File: src/rtl/mem_rr_controller.sv
// Round-robin controller sharing one 16x32 registered memory port between two requesters.
// It zero-fills the memory after reset, then serves one transaction at a time.
module mem_rr_controller #(
  parameter int unsigned AW = 4,
  parameter int unsigned DW = 32
) (
  input  logic          clk,
  input  logic          rst,
  input  logic          req0,
  input  logic          req1,
  input  logic          wr0,
  input  logic          wr1,
  input  logic [AW-1:0] addr0,
  input  logic [AW-1:0] addr1,
  input  logic [DW-1:0] wdata0,
  input  logic [DW-1:0] wdata1,
  output logic          ack0,
  output logic          ack1,
  output logic [DW-1:0] rdata0,
  output logic [DW-1:0] rdata1,
  output logic          init_done,
  output logic          mem_wr,
  output logic          mem_rd,
  output logic [AW-1:0] mem_addr,
  output logic [DW-1:0] mem_wdata,
  input  logic [DW-1:0] mem_rdata
);

  typedef enum logic [2:0] {StInit, StIdle, StIssue, StWait, StDone} state_e;

  state_e        state_q, state_d;
  logic [AW-1:0] init_cnt_q, init_cnt_d;
  logic          rr_last_q, rr_last_d;
  logic          owner_q, owner_d;
  logic          wr_q, wr_d;
  logic [AW-1:0] addr_q, addr_d;
  logic [DW-1:0] wdata_q, wdata_d;
  logic [DW-1:0] rdata0_q, rdata0_d;
  logic [DW-1:0] rdata1_q, rdata1_d;
  logic          grant_valid;
  logic          grant_id;

  always_ff @(posedge clk) begin
    if (rst) begin
      state_q    <= StInit;
      init_cnt_q <= '0;
      rr_last_q  <= 1'b1;
      owner_q    <= 1'b0;
      wr_q       <= 1'b0;
      addr_q     <= '0;
      wdata_q    <= '0;
      rdata0_q   <= '0;
      rdata1_q   <= '0;
    end else begin
      state_q    <= state_d;
      init_cnt_q <= init_cnt_d;
      rr_last_q  <= rr_last_d;
      owner_q    <= owner_d;
      wr_q       <= wr_d;
      addr_q     <= addr_d;
      wdata_q    <= wdata_d;
      rdata0_q   <= rdata0_d;
      rdata1_q   <= rdata1_d;
    end
  end

  // A lone request wins outright; on a tie the requester not served last wins.
  always_comb begin
    grant_valid = req0 | req1;
    grant_id    = (req0 && req1) ? ~rr_last_q : req1;
  end

  always_comb begin
    state_d    = state_q;
    init_cnt_d = init_cnt_q;
    rr_last_d  = rr_last_q;
    owner_d    = owner_q;
    wr_d       = wr_q;
    addr_d     = addr_q;
    wdata_d    = wdata_q;
    rdata0_d   = rdata0_q;
    rdata1_d   = rdata1_q;
    unique case (state_q)
      StInit: begin
        init_cnt_d = init_cnt_q + AW'(1);
        if (&init_cnt_q) state_d = StIdle;
      end
      StIdle: begin
        if (grant_valid) begin
          owner_d   = grant_id;
          rr_last_d = grant_id;
          wr_d      = grant_id ? wr1 : wr0;
          addr_d    = grant_id ? addr1 : addr0;
          wdata_d   = grant_id ? wdata1 : wdata0;
          state_d   = StIssue;
        end
      end
      StIssue: state_d = StWait;
      StWait: begin
        if (!wr_q) begin
          if (owner_q) rdata1_d = mem_rdata;
          else         rdata0_d = mem_rdata;
        end
        state_d = StDone;
      end
      StDone:  state_d = StIdle;
      default: state_d = StInit;
    endcase
  end

  // Strobes and acks are gated by rst so nothing fires while reset is held.
  always_comb begin
    mem_wr    = 1'b0;
    mem_rd    = 1'b0;
    mem_addr  = '0;
    mem_wdata = '0;
    ack0      = 1'b0;
    ack1      = 1'b0;
    if (state_q == StInit) begin
      mem_wr   = ~rst;
      mem_addr = init_cnt_q;
    end else if (state_q == StIssue) begin
      mem_wr    = ~rst & wr_q;
      mem_rd    = ~rst & ~wr_q;
      mem_addr  = addr_q;
      mem_wdata = wdata_q;
    end else if (state_q == StDone) begin
      ack0 = ~rst & ~owner_q;
      ack1 = ~rst & owner_q;
    end
  end

  assign init_done = (state_q != StInit);
  assign rdata0    = rdata0_q;
  assign rdata1    = rdata1_q;

endmodule

File: config.mk
export PLATFORM = ihp-sg13g2
export DESIGN_NAME = mem_rr_controller
export DESIGN_NICKNAME = d
export VERILOG_FILES = /design/src/rtl/mem_rr_controller.sv
export SDC_FILE = /design/constraint.sdc
export NUM_CORES = 1
export LEC_CHECK = 0
export BUFFER_PORTS_ARGS = -buffer_cell sg13g2_buf_4
export CAP_MARGIN = 20
export CORE_UTILIZATION = 45
export DETAILED_ROUTE_END_ITERATION = 8
export PLACE_DENSITY = 0.78
export SETUP_SLACK_MARGIN = 0.3
export SLEW_MARGIN = 20
export SYNTH_ARGS = -nofsm -noshare
export SYNTH_HDL_FRONTEND = slang
export SYNTH_SLANG_ARGS = --single-unit
export TNS_END_PERCENT = 10
File: constraint.sdc
create_clock -name clk -period 3.2 [get_ports clk]
set_input_delay 0.8 -clock clk [delete_from_list [all_inputs] [get_ports clk]]
set_output_delay 0.8 -clock clk [all_outputs]
set_load 0.02 [all_outputs]
File: ihp-sg13g2_excerpts/config.mk
# From ihp-sg13g2/config.mk (excerpt)
# The design's config.mk overrides what is set with ?=.
export DONT_USE_CELLS += \
sg13g2_lgcp_1 \
sg13g2_sighold \
sg13g2_slgcp_1 \
sg13g2_dfrbp_2
export IO_PLACER_V ?= Metal2
export IO_PLACER_H ?= Metal3
export CORE_MARGIN ?= 17.5
export PLACE_DENSITY ?= 0.65
export MIN_ROUTING_LAYER    ?= Metal2
export MAX_ROUTING_LAYER    ?= Metal5
File: ihp-sg13g2_excerpts/tech.lef
# From ihp-sg13g2/lef/sg13g2_tech.lef (excerpt)
LAYER Metal1
  TYPE ROUTING ;
  DIRECTION HORIZONTAL ;
  PITCH 0.42 ;
  WIDTH 0.16 ;
END Metal1
LAYER Metal2
  TYPE ROUTING ;
  DIRECTION VERTICAL ;
  PITCH 0.48 ;
  WIDTH 0.20 ;
END Metal2
LAYER Metal3
  TYPE ROUTING ;
  DIRECTION HORIZONTAL ;
  PITCH 0.42 ;
  WIDTH 0.20 ;
END Metal3
LAYER Metal4
  TYPE ROUTING ;
  DIRECTION VERTICAL ;
  PITCH 0.48 ;
  WIDTH 0.20 ;
END Metal4
LAYER Metal5
  TYPE ROUTING ;
  DIRECTION HORIZONTAL ;
  PITCH 0.42 ;
  WIDTH 0.20 ;
END Metal5
# From ihp-sg13g2/lef/sg13g2_stdcell.lef (excerpt)
SITE CoreSite
  CLASS CORE ;
  SIZE 0.48 BY 3.78 ;
END CoreSite
File: ihp-sg13g2_excerpts/setRC.tcl
# From ihp-sg13g2/setRC.tcl (excerpt)
# kohm/um and pF/um, for estimates until the routed wires are extracted.
set_layer_rc -layer Metal2 -resistance 2.53519E-03 -capacitance 1.69121E-04
set_layer_rc -layer Metal3 -resistance 1.54329E-03 -capacitance 1.82832E-04
set_layer_rc -layer Metal4 -resistance 6.31424E-04 -capacitance 1.66454E-04
set_layer_rc -layer Metal5 -resistance 6.84051E-04 -capacitance 8.57431E-05
set_wire_rc -signal -resistance 2.07259E-03 -capacitance 1.73072E-04
set_wire_rc -clock -resistance 2.48603E-03 -capacitance 1.44812E-04
File: ihp-sg13g2_excerpts/cells.lib
/* Excerpt of the cell library that the flow read, with its values unchanged. Cells: for some kinds
   of gate, the type with the most total area after synthesis of run 1. Some cells of the worst
   setup path after layout of run 1 are included. Some of that path's arcs have their delay table,
   in full. Everything else is left out. */
/* ihp-sg13g2/lib/sg13g2_stdcell_typ_1p20V_25C.lib */
library (sg13g2_stdcell_typ_1p20V_25C) {
  delay_model : table_lookup;
  capacitive_load_unit (1,pf);
  leakage_power_unit : "1pW";
  time_unit : "1ns";
  voltage_unit : "1V";
  input_threshold_pct_fall : 50;
  input_threshold_pct_rise : 50;
  nom_temperature : 25;
  nom_voltage : 1.2;
  output_threshold_pct_fall : 50;
  output_threshold_pct_rise : 50;
  slew_lower_threshold_pct_fall : 20;
  slew_lower_threshold_pct_rise : 20;
  slew_upper_threshold_pct_fall : 80;
  slew_upper_threshold_pct_rise : 80;
  operating_conditions (sg13g2_stdcell_typ_1p20V_25C) {
    process : 1;
    temperature : 25;
    voltage : 1.2;
  }
  lu_table_template (TIMING_DELAY_7x7ds1) {
    variable_1 : input_net_transition;
    variable_2 : total_output_net_capacitance;
  }
  cell (sg13g2_buf_4) {
    area : 14.5152;
    pin (X) {
      direction : "output";
      function : "A";
      timing () {
        related_pin : "A";
        timing_sense : positive_unate;
        timing_type : combinational;
        cell_rise (TIMING_DELAY_7x7ds1) {
          index_1 ("0.0186, 0.0966, 0.174, 0.3294, 0.6408, 1.263, 2.5074");
          index_2 ("0.001, 0.0936, 0.156, 0.2592, 0.432, 0.72, 1.2");
          values ( \
            "0.0708627, 0.146472, 0.190494, 0.262318, 0.382614, 0.582578, 0.915767", \
            "0.112562, 0.189354, 0.233147, 0.305124, 0.425221, 0.625319, 0.958699", \
            "0.142069, 0.221334, 0.264958, 0.336668, 0.456993, 0.657009, 0.989728", \
            "0.186016, 0.270647, 0.313167, 0.384914, 0.504516, 0.704125, 1.03711", \
            "0.250398, 0.343617, 0.387176, 0.458528, 0.576566, 0.774763, 1.10751", \
            "0.343592, 0.452729, 0.497676, 0.567669, 0.685707, 0.882699, 1.21466", \
            "0.476174, 0.609273, 0.659483, 0.731131, 0.84833, 1.04444, 1.3752" \
          );
        }
      }
    }
    pin (A) {
      direction : "input";
      capacitance : 0.00370215;
    }
  }
  cell (sg13g2_dfrbpq_1) {
    area : 48.9888;
    cell_leakage_power : 510.516;
    pin (Q) {
      direction : "output";
      function : "IQ";
      timing () {
        related_pin : "CLK";
        timing_sense : non_unate;
        timing_type : rising_edge;
        cell_rise (TIMING_DELAY_7x7ds1) {
          index_1 ("0.0186, 0.0966, 0.174, 0.3294, 0.6408, 1.263, 2.5074");
          index_2 ("0.001, 0.0234, 0.039, 0.0648, 0.108, 0.18, 0.3");
          values ( \
            "0.156312, 0.221556, 0.264872, 0.336742, 0.456284, 0.655461, 0.98727", \
            "0.193883, 0.259702, 0.303134, 0.374646, 0.494267, 0.693571, 1.02603", \
            "0.219552, 0.28525, 0.328671, 0.400172, 0.519756, 0.718981, 1.05283", \
            "0.258003, 0.323679, 0.367198, 0.438686, 0.558207, 0.75734, 1.0894", \
            "0.313349, 0.378983, 0.422406, 0.494019, 0.613563, 0.812697, 1.14462", \
            "0.389671, 0.455303, 0.498808, 0.570266, 0.689911, 0.889149, 1.22102", \
            "0.492522, 0.55849, 0.601935, 0.673454, 0.793027, 0.992345, 1.32417" \
          );
        }
      }
    }
    pin (CLK) {
      direction : "input";
      capacitance : 0.00276968;
    }
    pin (D) {
      direction : "input";
      capacitance : 0.00141962;
    }
    pin (RESET_B) {
      direction : "input";
      capacitance : 0.00508666;
    }
    ff (IQ,IQN) {
      clear : "RESET_B'";
      clocked_on : "CLK";
      next_state : "D";
    }
  }
  cell (sg13g2_mux2_1) {
    area : 18.144;
    cell_leakage_power : 246.339;
    pin (X) {
      direction : "output";
      function : "(!S*A0)+(S*A1)";
    }
    pin (A0) {
      direction : "input";
      capacitance : 0.00278055;
    }
    pin (A1) {
      direction : "input";
      capacitance : 0.00288461;
    }
    pin (S) {
      direction : "input";
      capacitance : 0.00505031;
    }
  }
  cell (sg13g2_nor2_2) {
    area : 10.8864;
    pin (Y) {
      direction : "output";
      function : "!(A+B)";
      timing () {
        related_pin : "A";
        timing_sense : negative_unate;
        timing_type : combinational;
        cell_rise (TIMING_DELAY_7x7ds1) {
          index_1 ("0.0186, 0.0966, 0.174, 0.3294, 0.6408, 1.263, 2.5074");
          index_2 ("0.001, 0.0234, 0.039, 0.0648, 0.108, 0.18, 0.3");
          values ( \
            "0.0393946, 0.106203, 0.15156, 0.226241, 0.351065, 0.55913, 0.905332", \
            "0.0627281, 0.136898, 0.183051, 0.258155, 0.383367, 0.591488, 0.938075", \
            "0.0745904, 0.16073, 0.209575, 0.286174, 0.411712, 0.620061, 0.966714", \
            "0.0886413, 0.198483, 0.254663, 0.338018, 0.468399, 0.678387, 1.02547", \
            "0.103554, 0.253653, 0.325128, 0.424193, 0.570256, 0.792368, 1.14477", \
            "0.12346, 0.326083, 0.422011, 0.551189, 0.728166, 0.984079, 1.36435", \
            "0.151259, 0.4223, 0.551574, 0.725507, 0.961217, 1.27751, 1.72753" \
          );
        }
      }
    }
    pin (A) {
      direction : "input";
      capacitance : 0.00580332;
    }
    pin (B) {
      direction : "input";
      capacitance : 0.00560432;
    }
  }
  cell (sg13g2_nor2b_1) {
    area : 9.072;
    cell_leakage_power : 130.258;
    pin (Y) {
      direction : "output";
      function : "!(A+!B_N)";
    }
    pin (A) {
      direction : "input";
      capacitance : 0.00292348;
    }
    pin (B_N) {
      direction : "input";
      capacitance : 0.00226593;
    }
  }
}
## Word level (Yosys, flattened, before mapping)

Index checks and enable logic that the tools add are counted.

- Register bits after elaboration: 110
- Latch bits: 0
- RAM bits: 0
- ROM bits: 0
- Output and inout port bits: 105
- Logic and storage cells: 54
- Memories: 0

- Add/subtract/negate cells: 1
- Multipliers: 0
- Divide/modulo/power cells: 0
- $lt $le $gt $ge: 0
- Equal/unequal tests: 6
- Shifts and indexed selects: 0
- Muxes and demuxes: 21
- Bitwise logic cells: 9
- Reduce and logical (&&, ||, !) cells: 8

Operators by type and width:

| operator | number |
|---|---|
| two-way mux 32 bit | 3 |
| case mux 3 bit (5 select lines) | 1 |
| two-way mux 1 bit | 12 |
| two-way mux 4 bit | 3 |
| == test 3 x 2 -> 1 bit (second input constant) | 2 |
| two-way mux 3 bit | 2 |
| AND reduction 3 bit | 2 |
| adder 4 x 1 -> 4 bit (second input constant) | 1 |
| AND 1 bit | 4 |
| != test 2 bit (second input constant) | 2 |
| NOT 1 bit | 4 |
| AND reduction 2 bit | 2 |
| AND reduction 4 bit | 1 |
| == test 3 x 1 -> 1 bit (second input constant) | 1 |
| == test 3 bit (second input constant) | 1 |
| logical NOT 3 bit | 1 |
| nonzero test 3 bit | 1 |
| logical AND 1 bit | 1 |
| bitwise OR 1 bit | 1 |

## Logic depth before layout (Yosys ltp)

Gate-level depths: netlist of run 1.

- Depth in word-level cells: 5
- Gate-level depth with buffers: 6
- Gate-level depth less buffers: 3

## Least setup slack after synthesis of run 1

Ideal clock, no wire load.

- Path kind: input port to output port
- Start point: input port rst
- End point: output port ack0
- Arrival time: 1.370 ns
- Data required time: 2.400 ns
- Setup slack: 1.030 ns
- Cell stages on the path: 4
- Buffers on the path: 2
- Cell sequence: buf_2 -> buf_1 -> or2_1 -> nor3_1

- Longest elaborated chain between the ends: 5

RTL lines:

| what | line | source |
|---|---|---|
| start: declaration | 8 | `input logic rst,` |
| NOT 1 bit | 128 | `ack0 = ~rst & ~owner_q;` |
| AND 1 bit | 128 |  |
| two-way mux 1 bit | 127 | `end else if (state_q == StDone) begin` |
| two-way mux 1 bit | 122 | `end else if (state_q == StIssue) begin` |
| two-way mux 1 bit | 119 | `if (state_q == StInit) begin` |
| end: declaration | 17 | `output logic ack0,` |

No other way between the ends.

## Final worst setup path of run 1

- Start point: register state_q[1]
- End point: output port mem_wdata[11]

- Longest elaborated chain between the ends: 3
- Elaborated cells on any way between the ends: 4

RTL lines:

| what | line | source |
|---|---|---|
| start: declaration | 31 | `state_e state_q, state_d;` |
| start signal: assignment | 45 | `state_q <= StInit;` |
| start signal: assignment | 55 | `state_q <= state_d;` |
| == test 3 x 2 -> 1 bit | 122 |  |
| two-way mux 32 bit | 122 |  |
| two-way mux 32 bit (*) | 119 |  |
| end: declaration | 25 | `output logic [DW-1:0] mem_wdata,` |

Every way passes the cells marked *; elsewhere a longest branch is shown, timed or not.

## Use of the excerpt's cells after synthesis of run 1

Instances and area:

| cell | number | total area (µm²) |
|---|---|---|
| dfrbpq_1 | 110 | 5388.8 |
| mux2_1 | 66 | 1197.5 |
| nor2b_1 | 103 | 934.4 |
| buf_4 | 7 | 101.6 |
| nor2_2 | 1 | 10.9 |
| other types (24) | 284 | 2734.3 |
| all cells | 571 | 10367.5 |

## Slew, load and delay along the final worst setup path of run 1

Extracted parasitics: loads include the wires, and delays are computed at the effective capacitance, not at the whole load.

- Path kind: flip-flop to output port
- Clock arrival at the launching flip-flop: 0.2948 ns

Arc by arc:

| cell | arc | edges | wire delay to the input (ns) | slew at the input (ns) | fanout | load capacitance (pF) | arc delay (ns) | arrival at the output (ns) |
|---|---|---|---|---|---|---|---|---|
| dfrbpq_1 | CLK -> Q | rise -> rise | 0.0000 | 0.0289 | 7 | 0.0337 | 0.2548 | 0.5496 |
| inv_1 | A -> Y | rise -> fall | 0.0007 | 0.1420 | 6 | 0.0282 | 0.1505 | 0.7008 |
| nor2_2 | A -> Y | fall -> rise | 0.0002 | 0.1118 | 6 | 0.0276 | 0.1538 | 0.8547 |
| buf_1 | A -> X | rise -> rise | 0.0006 | 0.1315 | 8 | 0.0358 | 0.1932 | 1.0485 |
| buf_1 | A -> X | rise -> rise | 0.0007 | 0.1516 | 7 | 0.0368 | 0.2018 | 1.2510 |
| and2_1 | B -> X | rise -> rise | 0.0006 | 0.1559 | 1 | 0.0064 | 0.1350 | 1.3866 |
| buf_4 | A -> X | rise -> rise | 0.0001 | 0.0412 | 1 | 0.0270 | 0.1040 | 1.4906 |

- Arrival time: 1.4913 ns
- Data required time: 2.4000 ns
- Setup slack: 0.9087 ns

==> flow_metrics.tcl, run 1 <==
set metrics [dict create \
    clock.fmax_mhz 436 \
    grt_pass1_vias 5338 \
    cts_setup_buffers 0 \
    drt_iter0_markers 367 \
    finalClockSkew_ns 0.00553 \
    fin_nets 1036 \
    fanout_violations 1 \
    antennaDiodeCount 0 \
    die_w_um 187 \
    power_leakage_nw 577 \
    fillerInstances 1060 \
    cts_buffers 17 \
    rsz0062_at_grt "no" \
    final_area_sq_um 15000 \
    worst_slack_ns 0.909 \
    wl_per_cell_um 26.8 \
    rr_startpoint "state_q[0]$_SDFFE_PP0P_" \
    r2r_setup_slack_ns 1.57 \
    fin_crit_ns 2.29 \
    cts.root.buffer_cell "buf_8" \
    worstSetupEndpointType "primary output" \
    overflow 0 \
    drive_above_1_share 0.253 \
    seq_area_sq_um 5390 \
    holdCritStartpoint "wdata_q[7]$_SDFFE_PP0P_" \
    tap_cells 0 \
    clk_pin_slew_worst_paths_ns 0.03 \
    die_h_um 187 \
    place_ws_ns 0.925 \
    routed-wl-metal4_um 649 \
    post_cts_resized 0 \
    reg2reg_to "rdata0[22]$_SDFFE_PP0P_" \
    cp_max_fo 8 \
    multi_input_area_sq_um 4220 \
    tns_ns 0 \
    worstHoldEndpoint "wdata_q[7]$_SDFFE_PP0P_" \
    io_pins 215 \
    synth_top_area_share 0.520 \
    h-tree-depth 4 \
    antenna_found_initial 0 \
    relSlewSlack 0.882 \
    dpl.hpwl_mm 20.8 \
    rows 39 \
    yosys.area.top_type "dfrbpq_1" \
    hold_path.class "flip-flop to flip-flop" \
    cts_tree "built" \
    netlist_area_sq_um 10400 \
    timing_hold_violations_final 0 \
    cts.sinks 110 \
    die-area_sq_um 34900 \
    grt_use_total 0.0952 \
    outcome "finished, violations left" \
    postRouteWirelength_mm 24.8 \
    critPathRequiredTime_ns 2.40 \
    worstSetupPathType "flip-flop to primary output" \
    finalCritPeriodShare 0.716 \
    synth_area_leaders "dfrbpq_1 (52%), mux2_1 (12%), nor2b_1 (9.0%), a221oi_1 (5.2%), nor4_1 (3.9%)" \
    yosysSeqAreaShare 0.520 \
    crit_path_start_kind "flip-flop" \
    reg2reg_depth 5 \
    dpl_cell_area_sq_um 14200 \
    ys_ff_latch 110 \
    wl_metal2_mm 14.6 \
    vdd_drop_max_mv 4.83 \
    timing_max_transition_violations_final 0 \
    grt_start_max_net_pins 17 \
    finalPower_w 0.00316 \
    syn_area_per_cell_sq_um 18.2 \
    cp.arrival_ns 1.49 \
    vias_per_cell 5.45 \
    syn_inst 571 \
    clk_path_buf_depth 2 \
    failed_checks "fanout limit" \
    vias 5044 \
    yosysUniqueCellTypes 29 \
    grt_first_pass_wirelength_mm 37.7 \
    maxCapViolations 0 \
    setup_viol 0 \
    yosys_warnings 1 \
    ant_nets 0 \
    gp_congestion 0.549 \
    start_util 0.465 \
    io_buffers 214 \
    firstDrtPassIters 4 \
    core_area_sq_um 22300 \
    clock_latency_ns 0.30 \
    power_density_nw_per_um2 211 \
    routed-wl-metal3_mm 9.58 \
    drcViolationCount 0 \
    tightest_slew_ns 0.295 \
    cts_hold_buf 0 \
    min_path_cells 2 \
    area_growth_pct 44.3 \
]
## sequential cells by signal, summed over array words and instances (netlist names)
name        flops
rr_last_q       1
addr_q          4
rdata0         32
wr_q            1
rdata1         32
wdata_q        32
state_q         3
init_cnt_q      4
owner_q         1
## worst max-delay path: stages (launching register included)
cell and delay (ns):
dfrbpq_1 0.25, inv_1 0.15, nor2_2 0.15, buf_1 0.19, buf_1 0.20, and2_1 0.14
buf_4 0.10
## through the flow
step / util / hold WS (ns) / instances
after CTS: 0.671 / 0.320 / 926
after floorplan: - / 0.289 / 680
final: 0.671 / 0.320 / 926
after global routing: 0.671 / 0.333 / 926
after detailed placement: 0.637 / 0.311 / 907
after global placement: 0.637 / 0.301 / 907
## routing by layer
| layer | GRT usage | part of all wire | vias up |
|---|---|---|---|
| Metal5 | 0 | 0 | - |
| Metal1 | - | - | 2629 |
| Metal4 | 0.00129 | 0.026 | 0 |
| Metal3 | 0.130 | 0.39 | 118 |
| Metal2 | 0.264 | 0.59 | 2297 |
## cell families (layout without fill, tap and decap cells)
kind of cell / count (synthesis) / after routing / synth area share
and+or+nand+nor: 251 / 251 / 0.227
AOI/OAI and AO/OA: 50 / 50 / 0.0639
xor gates and xnor gates: 1 / 1 / 0.00140
buffers and inverters: 92 / 338 / 0.0721
muxes: 66 / 66 / 0.116
DFF: 110 / 110 / 0.520
other: 1 / 110 / 0.000700
## synthesized netlist by cell type, drive strengths merged
| library cell | count |
|---|---|
| or2 | 3 |
| and3 | 1 |
| and2 | 32 |
| nor2 | 8 |
| buf | 51 |
| xnor2 | 1 |
| a21o | 2 |
| nand2b | 42 |
| nand4 | 1 |
| tiehi | 1 |
| nand3 | 3 |
| nand2 | 8 |
| nor3 | 8 |
| o21ai | 4 |
| mux2 | 66 |
| a221oi | 37 |
| dfrbpq | 110 |
| nor2b | 104 |
| a21oi | 7 |
| inv | 41 |
| nor4 | 37 |
| or3 | 2 |
| nand3b | 2 |
## worst max-delay path by stage
stage	from	end
after floorplan	rst	ack0
after global placement	rst	ack1
after detailed placement	rst	rdata1[15]$_SDFFE_PP0P_
after CTS	state_q[1]$_SDFFE_PP0P_	mem_wdata[11]
after global routing	state_q[1]$_SDFFE_PP0P_	mem_wdata[0]
final	state_q[1]$_SDFFE_PP0P_	mem_wdata[11]
## cell type report
cell class                 count  area share
clock buffer                  17      0.0501
clock inverter                 2    0.000727
inverter                      41      0.0149
multi-input combinational    368       0.282
sequential                   110       0.360
tie                          110      0.0533
timing repair buffer         278       0.239
## layout by cell type, fill, tap and decap left out
cell | netlist | layout
nor3_2 | 1 | 1
nor2_1 | 7 | 7
mux2_1 | 66 | 66
nand2b_1 | 42 | 42
buf_1 | 27 | 64
nand2_1 | 8 | 8
dfrbpq_1 | 110 | 110
tiehi | 1 | 110
nor4_1 | 37 | 37
a221oi_1 | 37 | 37
nor2_2 | 1 | 1
xnor2_1 | 1 | 1
a21oi_1 | 7 | 7
a21o_1 | 2 | 2
nand3b_1 | 2 | 2
and2_1 | 32 | 32
nor3_1 | 7 | 7
nor2b_2 | 1 | 1
buf_8 | 5 | 1
nand3_1 | 3 | 3
inv_1 | 41 | 43
buf_4 | 7 | 214
o21ai_1 | 4 | 4
and3_1 | 1 | 1
or2_1 | 3 | 3
nor2b_1 | 103 | 103
nand4_1 | 1 | 1
or3_1 | 2 | 2
buf_16 | 0 | 16
## power by group
| part | total, W | switching [W] | internal [W] |
|---|---|---|---|
| clock | 0.00114 | 0.000385 | 0.000750 |
| sequential | 0.00186 | 0.00000206 | 0.00186 |
| combinational | 0.000159 | 0.0000670 | 0.0000921 |
| total | 0.00316 | 0.000454 | 0.00270 |
Power figures use the tool's default switching activity.
==> run 2, diff against run 1 <==
==> constraint.sdc (replaced) <==
create_clock -name clk -period 2.4 [get_ports clk]
set_input_delay 0.6 -clock clk [delete_from_list [all_inputs] [get_ports clk]]
set_output_delay 0.6 -clock clk [all_outputs]
set_load 0.02 [all_outputs]
==> run 2 against run 1 <==
Against the previous run:
- the run still ends with fanout limit unresolved
- critical endpoint is now mem_wdata[10]
- combinational power up 33%
- highest routed layer unchanged
- sequential share of layout area about the same
- count of clock-buffer cells in the layout did not move
- register-to-register slack got worse by 0.72 ns
- first-iteration DRC count increased by 5.7%
- largest power group unchanged
- critical path type unchanged
- critical path depth unchanged
- clock power up 33%
- global-route usage barely moved
==> flow_metrics.tcl, run 2 (synthesis results as in run 1) <==
set metrics [dict create \
    outcome "finished, violations left" \
    failed_checks "fanout limit" \
    tap_cells 0 \
    grt_pass1_vias 5335 \
    critPathRequiredTime_ns 1.80 \
    fanout_violations 1 \
    firstDrtPassIters 4 \
    grt_use_total 0.0953 \
    finalClockSkew_ns 0.00474 \
    cp_max_fo 8 \
    reg2reg_to "rdata0[2]$_SDFFE_PP0P_" \
    rsz0062_at_grt "no" \
    drive_above_1_share 0.258 \
    antennaDiodeCount 0 \
    r2r_setup_slack_ns 0.85 \
    power_leakage_nw 582 \
    dpl_cell_area_sq_um 14200 \
    tns_ns 0 \
    relSlewSlack 0.828 \
    routed-wl-metal3_mm 9.60 \
    fin_nets 1037 \
    holdCritStartpoint "wdata_q[10]$_SDFFE_PP0P_" \
    timing_max_transition_violations_final 0 \
    ant_nets 0 \
    rows 39 \
    cts.sinks 110 \
    post_cts_resized 0 \
    setup_viol 0 \
    core_area_sq_um 22300 \
    worstSetupEndpointType "primary output" \
    tightest_slew_ns 0.431 \
    place_inst 907 \
    reg2reg_depth 5 \
    dpl.hpwl_mm 20.6 \
    postRouteWirelength_mm 24.6 \
    finalCritPeriodShare 0.819 \
    drcViolationCount 0 \
    rr_startpoint "state_q[0]$_SDFFE_PP0P_" \
    h-tree-depth 4 \
    power_density_nw_per_um2 281 \
    vias 4989 \
    fin_crit_ns 1.97 \
    final_area_sq_um 15000 \
    worstHoldEndpoint "wdata_q[10]$_SDFFE_PP0P_" \
    crit_path_start_kind "flip-flop" \
    gp_congestion 0.550 \
    clk_pin_slew_worst_paths_ns 0.03 \
    routed-wl-metal4_um 725 \
    clock_latency_ns 0.29 \
    vias_per_cell 5.38 \
    finalPower_w 0.00421 \
    fin_cells 927 \
    mostFrequentLayoutCell "buf_4" \
    die-area_sq_um 34900 \
    wl_per_cell_um 26.6 \
    io_pins 215 \
    vdd_drop_max_mv 7.34 \
    area_growth_pct 44.5 \
    grt_first_pass_wirelength_mm 37.8 \
    cts_buffers 17 \
    cts_tree "built" \
    timing_hold_violations_final 0 \
    min_path_cells 2 \
    antenna_found_initial 0 \
    clock.fmax_mhz 509 \
    maxCapViolations 0 \
    io_buffers 214 \
    grt_start_max_net_pins 17 \
    start_util 0.465 \
    mostFrequentLayoutCells "buf_4 (214), dfrbpq_1 (110), tiehi (110)" \
    clk_path_buf_depth 2 \
    die_h_um 187 \
    hold_path.class "flip-flop to flip-flop" \
    cts.root.buffer_cell "buf_8" \
    drt_iter0_markers 388 \
    overflow 0 \
    worstSetupPathType "flip-flop to primary output" \
    wl_metal2_mm 14.3 \
    die_w_um 187 \
    cp.arrival_ns 1.37 \
]
## run 2: area by class of cell
| type | instances | area, sq um |
|---|---|---|
| fillers | 1043 | 7310 |
| flip-flops and latches | 110 | 5390 |
| multi-input cells | 368 | 4220 |
| repair buffers | 279 | 3590 |
| tie cells | 110 | 798 |
| clock buffers | 17 | 749 |
| inverters | 41 | 223 |
| clock inverters | 2 | 10.9 |
## run 2: power by group
part | switching [W] | internal (W)
combinational | 0.0000881 | 0.000123
sequential | 0.00000253 | 0.00248
clock | 0.000516 | 0.00100
## run 2: what timing repair did
| action | 4_1_cts | 5_1_grt |
|---|---|---|
| setup endpoints to repair | 8 | 0 |
| hold buffers | 0 | 0 |
| setup buffers | 1 | 0 |
## run 2: critical path, stage by stage (launching register included)
cell and delay (ns):
dfrbpq_1 0.23, inv_1 0.14, nor2_2 0.12, buf_1 0.18
buf_1 0.18, and2_1 0.13, buf_4 0.10
## run 2: how the worst max path moves through the flow
| stage | start | endpoint |
|---|---|---|
| floorplan | rst | ack0 |
| global placement | rst | ack1 |
| detailed placement | rst | rdata1[8]$_SDFFE_PP0P_ |
| CTS | state_q[1]$_SDFFE_PP0P_ | mem_wdata[10] |
| global route | state_q[1]$_SDFFE_PP0P_ | mem_wdata[10] |
| finish | state_q[1]$_SDFFE_PP0P_ | mem_wdata[10] |
## run 2: metal layers
metal / vias up / global-route usage / share of wire
Metal1: 2624 / - / -
Metal3: 109 / 0.135 / 0.39
Metal2: 2256 / 0.259 / 0.58
Metal5: - / 0 / 0
Metal4: 0 / 0.000772 / 0.029
## run 2: through the flow
stage          setup slack (ns)   util  hold slack (ns)
6_report                  0.435  0.672            0.317
3_5_place_dp              0.561  0.638            0.307
2_1_floorplan             0.630      -            0.289
3_3_place_gp              0.612  0.638            0.300
5_1_grt                   0.304  0.672            0.329
4_1_cts                   0.409  0.672            0.317
==> run 3, diff against run 2 <==
==> constraint.sdc (replaced) <==
create_clock -name clk -period 2 [get_ports clk]
set_input_delay 0.5 -clock clk [delete_from_list [all_inputs] [get_ports clk]]
set_output_delay 0.5 -clock clk [all_outputs]
set_load 0.02 [all_outputs]
==> run 3 against run 2 <==
Against the previous run:
- the run still ends with fanout limit unresolved
- wire length barely moved
- count of clock-buffer cells in the layout stayed put
- clock skew up 0.0040 ns
- register-to-register slack worse by 0.24 ns
- final cell count is 1.4% higher
- sequential power increased by 20%
- die area unchanged
- critical endpoint is now mem_wdata[20]
==> flow_metrics.tcl, run 3 (synthesis results as in run 1) <==
set metrics [dict create \
    crit_path_top_delay_cell "dfrbpq_2" \
    grt_first_pass_wirelength_mm 37.6 \
    die_h_um 187 \
    setup_viol 0 \
    outcome "finished, violations left" \
    fin_nets 1050 \
    crit_chain "or2_1 -> nor2_2 -> buf_2 -> buf_2 -> and2_1 -> buf_4" \
    p_comb_frac 0.050 \
    worst_slack_ns 0.364 \
    pwr-share-seq 0.591 \
    wl_metal2_mm 13.8 \
    maxCapViolations 0 \
    start_util 0.465 \
    power.switching_w 0.000722 \
    seq_area_sq_um 5390 \
    rows 39 \
    clock.fmax_mhz 611 \
    crit_cells 6 \
    routed-wl-metal4_um 900 \
    relSlewSlack 0.865 \
    core_area_sq_um 22300 \
    rsz0062_at_grt "no" \
    reg2reg_depth 7 \
    vias 5063 \
    crit_path_start_kind "flip-flop" \
    grt_pass1_vias 5483 \
    drcViolationCount 0 \
    finalCritPeriodShare 0.818 \
    tightest_slew_ns 0.340 \
    drive_above_1_share 0.263 \
    cts_tree "built" \
    crit_family "simple AND/OR/NAND/NOR gates" \
    dpl.hpwl_mm 20.6 \
    crit_top_cell "buf_2" \
    overflow 0 \
    clk_pin_slew_worst_paths_ns 0.03 \
    place_ws_ns 0.366 \
    swShare 0.143 \
    multi_input_area_sq_um 4230 \
    cp.arrival_ns 1.14 \
    timing_hold_violations_final 0 \
    failed_checks "fanout limit" \
    fillerInstances 1024 \
    clock_latency_ns 0.30 \
    p_int_w 0.00433 \
    drt_iter0_markers 228 \
    crit_start "state_q[0]$_SDFFE_PP0P_" \
    worstSetupEndpointType "primary output" \
    io_buffers 214 \
    fanout_violations 1 \
    h-tree-depth 4 \
    reg2reg_to "wdata_q[9]$_SDFFE_PP0P_" \
    top_layer "Metal4" \
    area_growth_pct 45.9 \
    vdd_drop_max_mv 6.91 \
    grt_start_max_net_pins 17 \
    wl_per_cell_um 26.2 \
    cp_max_fo 6 \
    cts_buffers 17 \
    cts.sinks 110 \
    finalPower_w 0.00505 \
    timing_max_transition_violations_final 0 \
    die-area_sq_um 34900 \
    firstDrtPassIters 5 \
    clk_path_buf_depth 2 \
    io_pins 215 \
    crit_end "mem_wdata[20]" \
    tns_ns 0 \
    ant_nets 0 \
    path_buf_inv 3 \
    mostFrequentLayoutCells "buf_4 (215), tiehi (110), dfrbpq_1 (108)" \
    max_stage_delay_ns 0.20 \
    vias_per_cell 5.39 \
    power_leakage_nw 576 \
    rr_startpoint "state_q[2]$_SDFFE_PP0P_" \
    postRouteWirelength_mm 24.6 \
    critPathRequiredTime_ns 1.50 \
    grt_use_total 0.0945 \
    mostFrequentLayoutCell "buf_4" \
    antennaDiodeCount 0 \
    cts.root.buffer_cell "buf_8" \
    gp_congestion 0.555 \
    post-route-util 0.679 \
    power_density_nw_per_um2 334 \
    power.share.clock 0.359 \
    worstSetupPathType "flip-flop to primary output" \
    r2r_setup_slack_ns 0.61 \
    hold_path.class "flip-flop to flip-flop" \
    finalClockSkew_ns 0.00874 \
    final_area_sq_um 15100 \
    routed-wl-metal3_mm 9.95 \
    antenna_found_initial 0 \
    fin_crit_ns 1.64 \
    die_w_um 187 \
    tap_cells 0 \
    dpl_cell_area_sq_um 14300 \
]
-- run 3: per-layer routing --
metal | track usage | vias up
Metal1 | - | 2662
Metal2 | 0.250 | 2282
Metal3 | 0.138 | 119
Metal4 | 0.00154 | 0
Metal5 | 0 | -
-- run 3: repair_timing --
item / in CTS / in global routing
endpoints found under the hold margin: 0 / 0
setup buffers: 2 / 3
gates resized for setup: 5 / 8
hold buffers: 0 / 0
setup endpoints to repair: 25 / 32
pin swaps: 1 / 1
-- run 3: cell type report --
cell class / instances / area share
Tie cell: 110 / 0.0528
Sequential cell: 110 / 0.356
Multi-Input combinational cell: 368 / 0.280
Clock buffer: 17 / 0.0495
Inverter: 41 / 0.0148
Clock inverter: 2 / 0.000720
Timing Repair Buffer: 292 / 0.246
-- run 3: power groups by stage --
stage               logic (W)  registers [W]  clock network (W)
floorplan            0.000102        0.00301                  0
global placement     0.000245        0.00301                  0
detailed placement   0.000250        0.00301                  0
CTS                  0.000250        0.00298            0.00185
global route         0.000278        0.00298            0.00192
finish               0.000254        0.00298            0.00181
-- run 3: per-stage QoR --
| stage | std cells | hold slack [ns] |
|---|---|---|
| final | 940 | 0.314 |
| after global routing | 940 | 0.334 |
| after CTS | 937 | 0.305 |
| after detailed placement | 916 | 0.305 |
| after global placement | 916 | 0.301 |
| after floorplan | 680 | 0.289 |
-- run 3: worst min path at each step --
stage,start,end,depth (start not counted)
6_report,wdata_q[1]$_SDFFE_PP0P_,wdata_q[1]$_SDFFE_PP0P_,2
5_1_grt,wdata_q[30]$_SDFFE_PP0P_,wdata_q[30]$_SDFFE_PP0P_,2
4_1_cts,state_q[2]$_SDFFE_PP0P_,state_q[1]$_SDFFE_PP0P_,1
3_5_place_dp,wdata_q[1]$_SDFFE_PP0P_,wdata_q[1]$_SDFFE_PP0P_,2
3_3_place_gp,wdata_q[30]$_SDFFE_PP0P_,wdata_q[30]$_SDFFE_PP0P_,2
2_1_floorplan,wdata_q[10]$_SDFFE_PP0P_,wdata_q[10]$_SDFFE_PP0P_,2
-- run 3: worst reg2reg max path, stage delays in order, from the launching register on --
cell,delay (ns)
dfrbpq_2,0.18
buf_1,0.12
nand2b_1,0.14
buf_1,0.17
buf_1,0.17
buf_1,0.17
nor4_1,0.22
a221oi_1,0.08
